`config.mk`:
```
export PLATFORM = ihp-sg13g2
export DESIGN_NAME = fifo_read_packer_flat
export DESIGN_NICKNAME = d
export VERILOG_FILES = /design/src/rtl/fifo_read_packer_pkg.sv /design/src/rtl/fifo_read_packer_if.sv /design/src/rtl/fifo_read_packer_sat_counter.sv /design/src/rtl/fifo_read_packer.sv /design/src/flat_wrapper.sv
export SDC_FILE = /design/constraint.sdc
export NUM_CORES = 1
export LEC_CHECK = 0
export ABC_AREA = 1
export BUFFER_PORTS_ARGS = -buffer_cell sg13g2_buf_2
export CAP_MARGIN = 40
export CORE_MARGIN = 20
export CORE_UTILIZATION = 53
export DETAILED_ROUTE_END_ITERATION = 16
export HOLD_SLACK_MARGIN = 0.03
export PLACE_DENSITY = 0.81
export SETUP_SLACK_MARGIN = 0.4
export SLEW_MARGIN = 20
export SYNTH_ARGS = -nofsm -noshare
export SYNTH_HDL_FRONTEND = slang
export SYNTH_HIERARCHICAL = 1
export SYNTH_SLANG_ARGS = --single-unit
```
`constraint.sdc`:
```
create_clock -name clk -period 1.4 [get_ports clk]
set_clock_uncertainty 0.15 [all_clocks]
set_input_delay 0.14 -clock clk [delete_from_list [all_inputs] [get_ports clk]]
set_output_delay 0.14 -clock clk [all_outputs]
set_load 0.005 [all_outputs]
```
`src/rtl/fifo_read_packer_pkg.sv`:
```
// -----------------------------------------------------------------------------
// fifo_read_packer_pkg
// Constants shared by the synchronous FIFO and its read-side packer, plus the
// packer state type.
// -----------------------------------------------------------------------------
package fifo_read_packer_pkg;

    localparam int FIFO_WIDTH    = 16;             // FIFO word width
    localparam int FIFO_DEPTH    = 16;             // FIFO entries
    localparam int max_fifo_addr = FIFO_DEPTH - 1; // highest FIFO address
    localparam int RDPK_PACK     = 2;              // FIFO words per output beat
    localparam int RDPK_CNT_W    = 8;              // underflow counter width

    typedef enum logic {
        FILL = 1'b0,   // gathering words from the FIFO
        SEND = 1'b1    // holding a beat until the consumer takes it
    } rdpk_state_e;

endpackage

```
`src/rtl/fifo_read_packer_if.sv`:
```
// -----------------------------------------------------------------------------
// fifo_read_packer_if
// Bundles the FIFO read port and the wide output stream of the packer.
//   master : the packer  (drives fifo_rd_en and the out_* beat)
//   slave  : environment (drives FIFO data/flags, flush and out_ready)
// Signals:
//   fifo_rd_en      read strobe to FIFO
//   fifo_dout       FIFO data, valid one cycle after rd_en is sampled
//   fifo_empty      FIFO empty flag
//   fifo_underflow  FIFO underflow flag
//   flush           request to emit a partially filled beat
//   out_data        packed beat, lane 0 = LSBs = oldest word
//   out_keep        per-lane valid mask
//   out_valid       beat valid
//   out_ready       consumer accepts beat
// -----------------------------------------------------------------------------
interface fifo_read_packer_if
    import fifo_read_packer_pkg::*;
#(
    parameter int WIDTH = FIFO_WIDTH,
    parameter int PACK  = RDPK_PACK
);
    logic                    fifo_rd_en;
    logic [WIDTH-1:0]        fifo_dout;
    logic                    fifo_empty;
    logic                    fifo_underflow;
    logic                    flush;
    logic [WIDTH*PACK-1:0]   out_data;
    logic [PACK-1:0]         out_keep;
    logic                    out_valid;
    logic                    out_ready;

    modport master (
        output fifo_rd_en, out_data, out_keep, out_valid,
        input  fifo_dout, fifo_empty, fifo_underflow, flush, out_ready
    );

    modport slave (
        input  fifo_rd_en, out_data, out_keep, out_valid,
        output fifo_dout, fifo_empty, fifo_underflow, flush, out_ready
    );
endinterface

```
`src/rtl/fifo_read_packer_sat_counter.sv`:
```
// -----------------------------------------------------------------------------
// sat_counter
// Event counter that counts up on every cycle i_inc is high and sticks at its
// all-ones value. Cleared only by reset.
// Ports:
//   clk      clock
//   rst      asynchronous active-high reset
//   i_inc    count-enable for this cycle
//   o_count  current count
// -----------------------------------------------------------------------------
module sat_counter #(
    parameter int CNT_W = 8
) (
    input  logic             clk,
    input  logic             rst,
    input  logic             i_inc,
    output logic [CNT_W-1:0] o_count
);
    logic [CNT_W-1:0] r_count;

    // NOTE: clocked state uses non-blocking assignments so every flop samples
    // pre-edge values, regardless of block ordering in the simulator.
    always_ff @(posedge clk or posedge rst) begin
        if (rst) begin
            r_count <= '0;
        end else if (i_inc && (r_count != '1)) begin
            r_count <= r_count + CNT_W'(1);
        end
    end

    assign o_count = r_count;
endmodule

```
`src/rtl/fifo_read_packer.sv`:
```
// -----------------------------------------------------------------------------
// fifo_read_packer
// Pops WIDTH-bit words from a synchronous FIFO and packs PACK consecutive words
// into one wide beat on a valid/ready stream. Never reads an empty FIFO. A
// flush emits a partially filled beat with the unfilled lanes zeroed.
// Ports:
//   clk         clock, all logic on posedge
//   rst         asynchronous active-high reset
//   bus         fifo_read_packer_if.master (FIFO read port + output stream)
//   o_uf_count  saturating count of cycles with fifo_underflow high
//   o_busy      partial beat held, read in flight, or beat waiting
// -----------------------------------------------------------------------------
module fifo_read_packer
    import fifo_read_packer_pkg::*;
#(
    parameter int WIDTH = FIFO_WIDTH,
    parameter int PACK  = RDPK_PACK,
    parameter int CNT_W = RDPK_CNT_W
) (
    input  logic                clk,
    input  logic                rst,
    fifo_read_packer_if.master  bus,
    output logic [CNT_W-1:0]    o_uf_count,
    output logic                o_busy
);
    localparam int                IDX_W    = $clog2(PACK + 1);
    localparam logic [IDX_W-1:0]  IDX_LAST = IDX_W'(PACK - 1);

    rdpk_state_e       r_state;
    rdpk_state_e       w_state_nxt;
    logic [IDX_W-1:0]  r_idx;          // lanes filled so far
    logic              r_rd_pend;      // FIFO data arrives this cycle
    logic              r_flush_req;    // flush accepted, waiting for data to land
    logic [PACK-1:0]   r_keep;
    logic [WIDTH-1:0]  r_lane [PACK];

    logic              w_flush_hit;
    logic              w_flush_act;
    logic              w_rd_en;
    logic              w_capture_last;
    logic              w_go_flush;
    logic [PACK-1:0]   w_keep_partial;

    // A flush only counts when there is something to emit.
    assign w_flush_hit = bus.flush && ((r_idx != '0) || r_rd_pend);
    assign w_flush_act = r_flush_req || w_flush_hit;

    // Reads stop as soon as the in-flight word would complete the beat, so at
    // most one read is outstanding. rst gates the strobe so it drops the
    // moment reset asserts, not at the next edge.
    assign w_rd_en = !rst && (r_state == FILL) && !bus.fifo_empty
                     && ((int'(r_idx) + int'(r_rd_pend)) < PACK)
                     && !w_flush_act;

    assign w_capture_last = (r_state == FILL) && r_rd_pend && (r_idx == IDX_LAST);
    assign w_go_flush     = (r_state == FILL) && w_flush_act && !r_rd_pend
                            && (r_idx != '0);

    always_ff @(posedge clk or posedge rst) begin
        if (rst) begin
            r_state <= FILL;
        end else begin
            r_state <= w_state_nxt;
        end
    end

    // NOTE: every variable written here gets a default first, so no path can
    // leave it unassigned and infer a latch.
    always_comb begin
        w_state_nxt = r_state;
        case (r_state)
            FILL:    if (w_capture_last || w_go_flush) w_state_nxt = SEND;
            SEND:    if (bus.out_ready)                w_state_nxt = FILL;
            default: w_state_nxt = FILL;
        endcase
    end

    always_comb begin
        w_keep_partial = '0;
        for (int i = 0; i < PACK; i++) begin
            w_keep_partial[i] = (int'(r_idx) > i);
        end
    end

    always_ff @(posedge clk or posedge rst) begin
        if (rst) begin
            r_idx       <= '0;
            r_rd_pend   <= 1'b0;
            r_flush_req <= 1'b0;
            r_keep      <= '0;
        end else begin
            r_rd_pend <= w_rd_en;
            if (r_state == SEND) begin
                if (bus.out_ready) begin
                    r_idx       <= '0;
                    r_keep      <= '0;
                    r_flush_req <= 1'b0;
                end
            end else begin
                // A flush arriving with the very first read is kept, so that
                // word is emitted alone once it lands.
                if (bus.flush && ((r_idx != '0) || r_rd_pend || w_rd_en)) begin
                    r_flush_req <= 1'b1;
                end
                if (r_rd_pend) begin
                    r_idx <= r_idx + IDX_W'(1);
                end
                if (w_capture_last) begin
                    r_keep <= '1;
                end else if (w_go_flush) begin
                    r_keep <= w_keep_partial;
                end
            end
        end
    end

    // NOTE: the lane storage has no reset; out_keep is cleared by reset and
    // masks every lane, so stale contents can never reach out_data.
    always_ff @(posedge clk) begin
        if ((r_state == FILL) && r_rd_pend) begin
            for (int i = 0; i < PACK; i++) begin
                if (r_idx == IDX_W'(i)) r_lane[i] <= bus.fifo_dout;
            end
        end
    end

    always_comb begin
        bus.out_data = '0;
        for (int i = 0; i < PACK; i++) begin
            if (r_keep[i]) bus.out_data[i*WIDTH +: WIDTH] = r_lane[i];
        end
    end

    assign bus.fifo_rd_en = w_rd_en;
    assign bus.out_keep   = r_keep;
    assign bus.out_valid  = (r_state == SEND);
    assign o_busy         = (r_idx != '0) || r_rd_pend || (r_state == SEND);

    sat_counter #(.CNT_W(CNT_W)) u_uf_cnt (
        .clk     (clk),
        .rst     (rst),
        .i_inc   (bus.fifo_underflow),
        .o_count (o_uf_count)
    );

    // Safety properties: never read an empty FIFO; a stalled beat holds still.
    a_no_read_when_empty: assert property (@(posedge clk) disable iff (rst)
        !(bus.fifo_rd_en && bus.fifo_empty));

    a_beat_stable: assert property (@(posedge clk) disable iff (rst)
        (bus.out_valid && !bus.out_ready) |=>
        (bus.out_valid && $stable(bus.out_data) && $stable(bus.out_keep)));
endmodule

```
`src/flat_wrapper.sv`:
```
// flat-port wrapper written by rule: the top's interface ports become plain ports
module fifo_read_packer_flat import fifo_read_packer_pkg::*;
#(
    parameter int WIDTH = FIFO_WIDTH,
    parameter int PACK  = RDPK_PACK,
    parameter int CNT_W = RDPK_CNT_W
)
  (clk, rst, o_uf_count, o_busy, bus_fifo_rd_en, bus_out_data, bus_out_keep, bus_out_valid, bus_fifo_dout, bus_fifo_empty, bus_fifo_underflow, bus_flush, bus_out_ready);
  fifo_read_packer_if #(.WIDTH(WIDTH), .PACK(PACK)) bus_i ();
  input  logic clk;
  input  logic rst;
  output logic [CNT_W-1:0] o_uf_count;
  output logic o_busy;
  output wire logic [$bits(bus_i.fifo_rd_en)-1:0] bus_fifo_rd_en;
  output wire logic [$bits(bus_i.out_data)-1:0] bus_out_data;
  output wire logic [$bits(bus_i.out_keep)-1:0] bus_out_keep;
  output wire logic [$bits(bus_i.out_valid)-1:0] bus_out_valid;
  input wire logic [$bits(bus_i.fifo_dout)-1:0] bus_fifo_dout;
  input wire logic [$bits(bus_i.fifo_empty)-1:0] bus_fifo_empty;
  input wire logic [$bits(bus_i.fifo_underflow)-1:0] bus_fifo_underflow;
  input wire logic [$bits(bus_i.flush)-1:0] bus_flush;
  input wire logic [$bits(bus_i.out_ready)-1:0] bus_out_ready;
  assign bus_fifo_rd_en = bus_i.fifo_rd_en;
  assign bus_out_data = bus_i.out_data;
  assign bus_out_keep = bus_i.out_keep;
  assign bus_out_valid = bus_i.out_valid;
  assign bus_i.fifo_dout = bus_fifo_dout;
  assign bus_i.fifo_empty = bus_fifo_empty;
  assign bus_i.fifo_underflow = bus_fifo_underflow;
  assign bus_i.flush = bus_flush;
  assign bus_i.out_ready = bus_out_ready;
  fifo_read_packer #(.WIDTH(WIDTH), .PACK(PACK), .CNT_W(CNT_W)) u_core (.clk(clk), .rst(rst), .bus(bus_i), .o_uf_count(o_uf_count), .o_busy(o_busy));
endmodule
```
==> results_dict.tcl, run 1 <==
set metrics [dict create \
    outcome "complete, no violations" \
    drv_fanout 0 \
    slew_violations 0 \
    dieArea_um2 16600 \
    grt_max_degree 9 \
    fin_nets 472 \
    antenna_cells 0 \
    die_x_um 129 \
    crit_top_cell "nand2_2" \
    post-route-min-period_ns 1.14 \
    synthCells 288 \
    ctsLongestPathBuffers 2 \
    num_rows 22 \
    grt_pass1_vias 2099 \
    peakVddDrop_uv 6300 \
    synth.yosys.seq_area_share_pct 55.0 \
    cp_data_arrival_time_ns 0.85 \
    slowest_delay_ns 0.21 \
    max-cap-violations 0 \
    ant_nets 0 \
    grt_antenna_before_repair 0 \
    coreArea_um2 7340 \
    dp_hpwl_um 6060 \
    p_leak_nw 131 \
    cellPowerDensity_nw_per_um2 875 \
    ys_types 23 \
    final.setup.tns_ns 0 \
    synthFlopType "dfrbpq_1" \
    cts_tree "done" \
    overflow 0 \
    yosys.area.top_type_share_pct 55.0 \
    rsz0062_at_grt "true" \
    fin_cells 455 \
    cp.required_ns 1.11 \
    ys_top_cells_by_area "dfrbpq_1, nand2_1, o21ai_1" \
    crit_path_top_delay_cell "dfrbpq_2" \
    htree_levels 3 \
    whs_ns 0.0846 \
    n_fill_cell 255 \
    syn2layout_area_growth_pct 47.9 \
    synth-seq-cells 47 \
    vias 2251 \
    avgSynthCellArea_um2 14.5 \
    vias_per_cell 4.95 \
    fmax_mhz 878 \
    final_util_pct 84.3 \
    cts-root-buf "buf_4" \
    drc 0 \
    dp.cells 389 \
    die_h_um 129 \
    grt_first_pass_wirelength_um 13100 \
    dr.pass1.iters 4 \
    io_pins 67 \
    cp-end-kind "output pin" \
    period_share_pct 81.4 \
    clk_latency_ns 0.23 \
    synth-warning-count 5 \
    synth_top_area_cell "dfrbpq_1" \
    nWellTaps 0 \
    io_buffers 66 \
    worstPathCellList "nor2_2 -> nand2_2 -> nand2_2 -> nand2_2 -> nor2_2 -> buf_2" \
    place_congestion 0.512 \
    crit_type "flip-flop to output pin" \
    cts_buffers 9 \
    layout-drive-gt1-share_pct 43.3 \
    r2r_slack_ns 0.26 \
    finalSetupViolCount 0 \
    critPathLaunchType "flip-flop" \
    routedWlPerCell_um 21.1 \
    netlist_area_um2 4190 \
    finalHoldViolCount 0 \
    clk_pin_slew_worst_paths_ns 0.05 \
    slew_headroom_pct 90.9 \
    synth_common_cells "nand2_1, inv_1, dfrbpq_1" \
    grt_use_total_pct 7.19 \
    tightest_slew_ns 0.228 \
    start_util_pct 57.0 \
    wl_um 9580 \
    cp_max_fo 4 \
    clock_sinks 47 \
    drtIter0Drc 142 \
    hold_class "input port to flip-flop" \
    synth_most_common_cell "nand2_1" \
]
per-stage QoR:
stage               instance area [um^2]  total power [mW]  setup WS (ns)
floorplan                           4420              3.55          0.232
global placement                    5000              4.15          0.260
detailed placement                  5000              4.20          0.217
CTS                                 5900              5.11          0.268
global route                        6190              5.72          0.203
finish                              6190              5.42          0.261
cells in the final DEF, fill, tap and decap left out, types with 19 or more instances in the layout:
cell / n
inv_1: 29
tiehi: 32
o21ai_1: 37
dfrbpq_1: 37
nand2_2: 48
nand2_1: 47
buf_1: 28
dlygate4sd3_1: 19
inv_2: 33
buf_2: 71
critical path: cells and delay by family (launching register included):
family	cells	cell delay, ns
buf+inv	1	0.09
flops	1	0.21
simple gates	5	0.32
per-layer routing:
metal | global-route usage, % | wire length (um) | up-vias
Metal5 | 0 | 0 | -
Metal4 | 0 | 445 | 0
Metal3 | 9.71 | 3510 | 76
Metal2 | 20.4 | 5630 | 971
Metal1 | - | - | 1204
state kept, by name, indices dropped and copies added, names as in the netlist:
| signal | flops |
|---|---|
| u_core/bus.out_keep | 2 |
| u_core/r_flush_req | 1 |
| u_core/r_idx | 2 |
| u_core/r_rd_pend | 1 |
| u_core/u_uf_cnt/o_count | 8 |
| u_core/bus.out_valid | 1 |
| u_core/r_lane | 32 |
what timing repair did:
| action | CTS | global route |
|---|---|---|
| setup buffers | 26 | 5 |
| hold buffers | 19 | 0 |
| endpoints found under the setup margin | 72 | 79 |
| resized for setup | 52 | 72 |
| endpoints found under the hold margin | 41 | 0 |
| pin swaps | 8 | 8 |
power by group:
group	switching, mW	internal [mW]
sequential	0.312	2.60
combinational	0.923	1.00
clock	0.297	0.286
layout make-up:
cell class	count	area, um^2	area share [%]
Clock inverter	1	5.44	0.0879
Clock buffer	15	174	2.81
Inverter	61	392	6.33
Timing Repair Buffer	131	1500	24.2
Multi-Input combinational cell	168	1570	25.3
Tie cell	32	232	3.75
Sequential cell	47	2320	37.5
path summary, 6_finish.rpt:
check | startpoint | endpoint | cells after the start
setup reg to reg | u_core/r_idx[0]$_DFFE_PP0P_ | u_core/r_flush_req$_DFFE_PP0P_ | 10
hold reg to reg | u_core/r_lane[0][23]$_DFFE_PP_ | u_core/r_lane[0][23]$_DFFE_PP_ | 2
setup / recovery | u_core/r_idx[0]$_DFFE_PP0P_ | bus_fifo_rd_en | 6
max in group asynchronous | rst | u_core/u_uf_cnt/o_count[4]$_DFFE_PP0P_ | 2
hold / removal | bus_flush | u_core/bus.out_valid$_DFF_PP0_ | 5
min in group asynchronous | rst | u_core/r_idx[1]$_DFFE_PP0P_ | 2
cell families (layout without fill, tap and decap cells):
family	Yosys count	in the layout	share of synthesized area [%]
flip-flops	47	47	55.0
XOR/XNOR	3	3	1.04
AND/OR/NAND/NOR	126	126	24.2
buffers and inverters	72	208	11.1
other	1	32	0.173
AO/OA/AOI/OAI	39	39	8.54
(Power assumes the default switching activity.)
==> run 2: changes to the inputs <==
ABC_AREA = 0   (was 1)
CORE_UTILIZATION = 47   (was 53)
PLACE_DENSITY = 0.77   (was 0.81)
clock period = 1.01 ns   (was 1.4 ns; I/O delays follow)
==> run 2 against run 1 <==
The run now ends with hold timing, setup timing unresolved. Register-to-register slack worse by 0.45 ns. Sequential power up 43%. Sequential share of layout area up 2.7 points. Synthesized area down 5.4%. Global-route usage down 0.46 points. Final area down 6.4%. Total power up 49%. Die area up 4.6%. Via count down 21%. Utilization down 11 points. Combinational power up 61%. Largest cell class unchanged.
==> results_dict.tcl, run 2 <==
set metrics [dict create \
    violations "hold timing, setup timing" \
    tightest_slew_ns 0.231 \
    holdPathStages 2 \
    yosys.area.top_type_share_pct 58.2 \
    drv_fanout 0 \
    busiest_layer "Metal2" \
    use_metal4_pct 0.702 \
    critPathLaunchType "flip-flop" \
    syn2layout_area_growth_pct 46.4 \
    grtUsagemetal2_pct 17.1 \
    vias_per_cell 5.12 \
    synth_compound_area_share_pct 4.40 \
    setup_ws_ns -0.191 \
    fin_cells 345 \
    n_fill_cell 321 \
    slew_headroom_pct 90.8 \
    drtIter0Drc 96 \
    synth_most_common_cell "dfrbpq_1" \
    regMostFlops "u_core/r_lane" \
    slowest_delay_ns 0.20 \
    cp_max_fo 4 \
    cellPowerDensity_nw_per_um2 1390 \
    cts_tree "done" \
    synthCells 183 \
    crit_path_top_delay_cell "dfrbpq_2" \
    crit_type "flip-flop to flip-flop" \
    cp.required_ns 0.98 \
    overflow 0 \
    peakVddDrop_uv 11100 \
    finalHoldViolCount 36 \
    ctsLongestPathBuffers 2 \
    synth_top_area_cell "dfrbpq_1" \
    synth.area.mux_share_pct 16.0 \
    grt_first_pass_wirelength_um 12500 \
    slew_violations 0 \
    p_sw_share_pct 23.6 \
    nWellTaps 0 \
    hold_class "input port to flip-flop" \
    pre_cts_ws_ns -0.00428 \
    synth_common_cells "dfrbpq_1, mux2_1, and2_1" \
    p_int_mw 6.17 \
    coreArea_um2 7930 \
    seqPwrFrac_pct 51.6 \
    ys_types 28 \
    ys_top_cells_by_area "dfrbpq_1, mux2_1, and2_1" \
    dp_hpwl_um 5950 \
    layout_commonest_cell "buf_2" \
    drc 0 \
    avgSynthCellArea_um2 21.6 \
    synth.yosys.seq_area_share_pct 58.2 \
    die_x_um 132 \
    whs_ns -0.0806 \
    antenna_cells 0 \
    p_comb_share_pct 38.4 \
    vias 1768 \
    cts-root-buf "buf_4" \
    io_pins 67 \
    netlist_area_um2 3960 \
    synth_comb_area_leader "multiplexers" \
    max-cap-violations 0 \
    finalSetupViolCount 40 \
    ant_nets 0 \
    grt_pass1_vias 1840 \
    dp.cells 290 \
    synthXorXnorAreaFrac_pct 0.367 \
    p_leak_nw 192 \
    wl_um 8660 \
    dieArea_um2 17400 \
    grt_antenna_before_repair 0 \
    rsz0062_at_grt "true" \
    finalPower_mw 8.08 \
    final_cell_area_um2 5800 \
    clock_sinks 47 \
    clk_pin_slew_worst_paths_ns 0.05 \
    io_buffers 66 \
    largest_reg_flops 32 \
    crit_top_cell "buf_1" \
    final_util_pct 73.1 \
    fin_nets 363 \
    synth-seq-cells 47 \
    routedWlPerCell_um 25.1 \
    clk_latency_ns 0.23 \
    post-route-min-period_ns 1.20 \
    layout-drive-gt1-share_pct 37.4 \
    synthFlopType "dfrbpq_1" \
    cp-end-kind "flip-flop" \
    start_util_pct 49.9 \
    die_h_um 132 \
    htree_levels 3 \
    worst-r2r-cell-count 9 \
    synth-warning-count 5 \
    worstPathCellList "buf_8 -> nor2_2 -> nand3_1 -> a21oi_2 -> buf_1 -> buf_1 -> buf_1 -> buf_1 -> buf_1" \
    pwr-share-clk_pct 10.0 \
    period_share_pct 119 \
    dr.pass1.iters 4 \
    final_cell_mix "buf_2, buf_1, mux2_1" \
    place_congestion 0.535 \
    synth-simple-area-share_pct 15.8 \
    grt_max_degree 9 \
    grt_use_total_pct 6.74 \
    cp_data_arrival_time_ns 1.17 \
    use_metal3_pct 10.1 \
    cts_buffers 9 \
    num_rows 23 \
    power.net_switching_mw 1.91 \
    placed_cell_area_um2 4880 \
    outcome "finished, violations left" \
    fmax_mhz 833 \
]
[run 2: cell count changes in the layout (fill, tap and decap cells not counted), sizes merged, moves of 9 or more]
| cell | before | now |
|---|---|---|
| dlygate4sd3 | 19 | 0 |
| inv | 62 | 6 |
| nand2 | 95 | 8 |
| mux2 | 0 | 35 |
| a21oi | 1 | 10 |
| o21ai | 37 | 5 |
| buf | 127 | 140 |
| and2 | 0 | 34 |
[run 2: final cells by class]
class	instances	area, um^2	share of cell area [%]
clock buffers	14	167	2.88
clock inverters	1	5.44	0.0939
inverters	5	29.0	0.501
multi-input cells	120	1500	25.8
flip-flops and latches	47	2330	40.1
tie cells	32	232	4.01
repair buffers	126	1540	26.6
[run 2: metrics by stage]
stage          hold slack, ns  setup TNS, ns
5_1_grt                -0.101          -5.50
3_5_place_dp            0.126       -0.00428
2_1_floorplan          0.0479              0
3_3_place_gp            0.132              0
6_report              -0.0806          -3.46
4_1_cts               -0.0892         -0.774
[run 2: layer usage]
metal   vias to the layer above  share of wire [%]  routed length [um]
Metal5                        -                  0                   0
Metal1                      940                  -                   -
Metal3                       37                 42                3640
Metal4                        0                3.0                 260
Metal2                      791                 55                4760
[run 2: cell families after synthesis]
family	after synthesis
other	1
muxes	35
buffers and inverters	15
AOI/OAI and AO/OA	18
xor gates and xnor gates	1
DFF	47
and+or+nand+nor	66
[run 2: critical path, delay by kind of cell (launching register included)]
family | cells | cell delay (ns)
compound gates | 1 | 0.11
flops | 1 | 0.20
simple gates | 2 | 0.21
buf+inv | 6 | 0.41
[run 2: worst paths after layout]
check,start,end,slack (ns)
hold reg to reg,u_core/r_lane[0][0]$_DFFE_PP_,u_core/r_lane[0][0]$_DFFE_PP_,0.17
setup / recovery,u_core/r_idx[1]$_DFFE_PP0P_,u_core/r_rd_pend$_DFF_PP0_,-0.19
min in group asynchronous,rst,u_core/r_idx[1]$_DFFE_PP0P_,0.12
setup reg to reg,u_core/r_idx[1]$_DFFE_PP0P_,u_core/r_rd_pend$_DFF_PP0_,-0.19
hold / removal,bus_fifo_dout[14],u_core/r_lane[0][14]$_DFFE_PP_,-0.08
max in group asynchronous,rst,u_core/u_uf_cnt/o_count[7]$_DFFE_PP0P_,0.54
[run 2: timing repair]
item                                    4_1_cts  5_1_grt
gates cloned                                  0        0
pin swaps                                    11       10
endpoints found under the setup margin       92       92
setup buffers                                29       11
resized for setup                            38       14
endpoints found under the hold margin        40       38
[run 2: power groups by stage]
stage,registers [mW],logic (mW),clock network [mW]
finish,4.17,3.10,0.807
detailed placement,4.19,2.16,0
global placement,4.16,2.10,0
global route,4.24,3.35,0.883
CTS,4.15,2.86,0.825
floorplan,4.07,1.47,0
==> run 3: changes to the inputs <==
==> constraint.sdc (replaced) <==
create_clock -name clk -period 1.01 [get_ports clk]
set_clock_uncertainty 0.15 [all_clocks]
set_input_delay 0.202 -clock clk [delete_from_list [all_inputs] [get_ports clk]]
set_output_delay 0.202 -clock clk [all_outputs]
set_load 0.005 [all_outputs]
==> run 3 against run 2 <==
The run ends with setup timing unresolved. Via count is 2.0% lower. Critical path type is now flip-flop to output pin. Utilization hardly changed. Clock-buffer cell count stayed put. Global-route usage is 0.29 points lower. Final cell count is 1.4% lower. Wire length is 1.5% lower. Flip-flop and latch count stayed put. Final area hardly changed. Die area stayed put.
==> results_dict.tcl, run 3 (synthesis gave the netlist of run 2 again) <==
set metrics [dict create \
    coreArea_um2 7930 \
    dp_hpwl_um 5820 \
    io_buffers 66 \
    final.setup.tns_ns -4.07 \
    antenna_cells 0 \
    final_cell_mix "buf_2, mux2_1, and2_1" \
    layout_commonest_cell "buf_2" \
    seqPwrFrac_pct 51.3 \
    cellPowerDensity_nw_per_um2 1400 \
    die_x_um 132 \
    cp_data_arrival_time_ns 0.82 \
    place_congestion 0.512 \
    post-route-min-period_ns 1.17 \
    finalPower_mw 8.13 \
    holdPathStages 2 \
    io_pins 67 \
    worst-r2r-cell-count 7 \
    peakVddDrop_uv 10800 \
    htree_levels 3 \
    period_share_pct 116 \
    p_sw_share_pct 23.1 \
    pwr-share-clk_pct 9.7 \
    ant_nets 0 \
    p_int_mw 6.26 \
    dr.pass1.iters 4 \
    grt_antenna_before_repair 0 \
    fin_nets 358 \
    cts_tree "done" \
    slew_headroom_pct 92.1 \
    hold_class "input port to flip-flop" \
    clk_latency_ns 0.23 \
    wl_um 8530 \
    violations "setup timing" \
    pre_cts_ws_ns -0.0479 \
    max-cap-violations 0 \
    crit_type "flip-flop to output pin" \
    cts-root-buf "buf_4" \
    drtIter0Drc 113 \
    cp-end-kind "output pin" \
    drc 0 \
    worstPathCellList "nor3_2 -> buf_2 -> nand2b_1 -> buf_2" \
    finalHoldViolCount 0 \
    crit_path_top_delay_cell "dfrbpq_2" \
    grt_first_pass_wirelength_um 12100 \
    critPathLaunchType "flip-flop" \
    outcome "finished, violations left" \
    vias 1732 \
    slowest_delay_ns 0.20 \
    drv_fanout 0 \
    vias_per_cell 5.09 \
    regMostFlops "u_core/r_lane" \
    power.net_switching_mw 1.87 \
    p_comb_share_pct 39.0 \
    crit_top_cell "buf_2" \
    routedWlPerCell_um 25.1 \
    cts_buffers 9 \
    p_leak_nw 189 \
    clock_sinks 47 \
    ctsLongestPathBuffers 2 \
    whs_ns 0.0182 \
    layout-drive-gt1-share_pct 40.3 \
    num_rows 23 \
    rsz0062_at_grt "true" \
    grt_pass1_vias 1747 \
    start_util_pct 49.9 \
    syn2layout_area_growth_pct 46.4 \
    largest_reg_flops 32 \
    cp.required_ns 0.66 \
    grt_max_degree 9 \
    die_h_um 132 \
    slew_violations 0 \
    dieArea_um2 17400 \
    finalSetupViolCount 56 \
    cp_max_fo 3 \
    clk_pin_slew_worst_paths_ns 0.05 \
    grt_use_total_pct 6.45 \
    r2r_slack_ns -0.11 \
    setup_ws_ns -0.164 \
    fmax_mhz 852 \
    tightest_slew_ns 0.199 \
    overflow 0 \
    nWellTaps 0 \
]
run 3: cell types whose count changed in the layout (fill, tap and decap cells not counted), sizes merged:
cell,change
buf,-5
run 3: worst max-delay path, delay by kind of cell, from the launching register on:
kind,cells,cell delay [ns]
AND/OR/NAND/NOR,2,0.19
flip-flops,1,0.20
buffers and inverters,2,0.20
run 3: area by class of cell:
cell class	instances	area, um^2
Timing Repair Buffer	121	1540
Fill cell	332	2130
Inverter	5	30.8
Clock buffer	14	167
Clock inverter	1	5.44
Tie cell	32	232
Sequential cell	47	2330
Multi-Input combinational cell	120	1490
run 3: final timing paths:
path                                                     start                                      to
worst min register to register  u_core/r_lane[0][30]$_DFFE_PP_          u_core/r_lane[0][30]$_DFFE_PP_
max in group asynchronous                                  rst  u_core/u_uf_cnt/o_count[7]$_DFFE_PP0P_
worst min-delay path                          bus_fifo_dout[5]           u_core/r_lane[0][5]$_DFFE_PP_
min in group asynchronous                                  rst              u_core/r_rd_pend$_DFF_PP0_
worst max-delay path               u_core/r_idx[0]$_DFFE_PP0P_                                  o_busy
worst max register to register     u_core/r_idx[0]$_DFFE_PP0P_           u_core/r_lane[0][1]$_DFFE_PP_
run 3: metal layers:
layer   track usage, %  vias to the layer above  wire length (um)
Metal2            17.2                      758              4650
Metal4           0.459                        0               451
Metal1               -                      932                 -
Metal5               0                        -                 0
Metal3            9.20                       42              3430
run 3: power groups by stage:
stage	clock network, mW	logic [mW]	registers, mW
after floorplan	0	1.47	4.07
after detailed placement	0	2.06	4.24
after global routing	0.872	3.43	4.25
after CTS	0.812	2.71	4.17
after global placement	0	2.03	4.21
final	0.788	3.17	4.17
run 3: repair_timing:
item                                   4_1_cts  5_1_grt
setup endpoints to repair                   92       92
pin swaps                                    8        7
setup buffers                               23       13
resized for setup                           42       25
endpoints found under the hold margin       32       33
run 3: per-stage QoR:
| stage | instances | instance area (um^2) | utilization [%] |
|---|---|---|---|
| final | 340 | 5800 | 73.1 |
| after global routing | 340 | 5800 | 73.1 |
| after CTS | 327 | 5440 | 68.6 |
| after detailed placement | 289 | 4800 | 60.6 |
| after global placement | 289 | 4800 | 60.6 |
| after floorplan | 214 | 4360 | - |
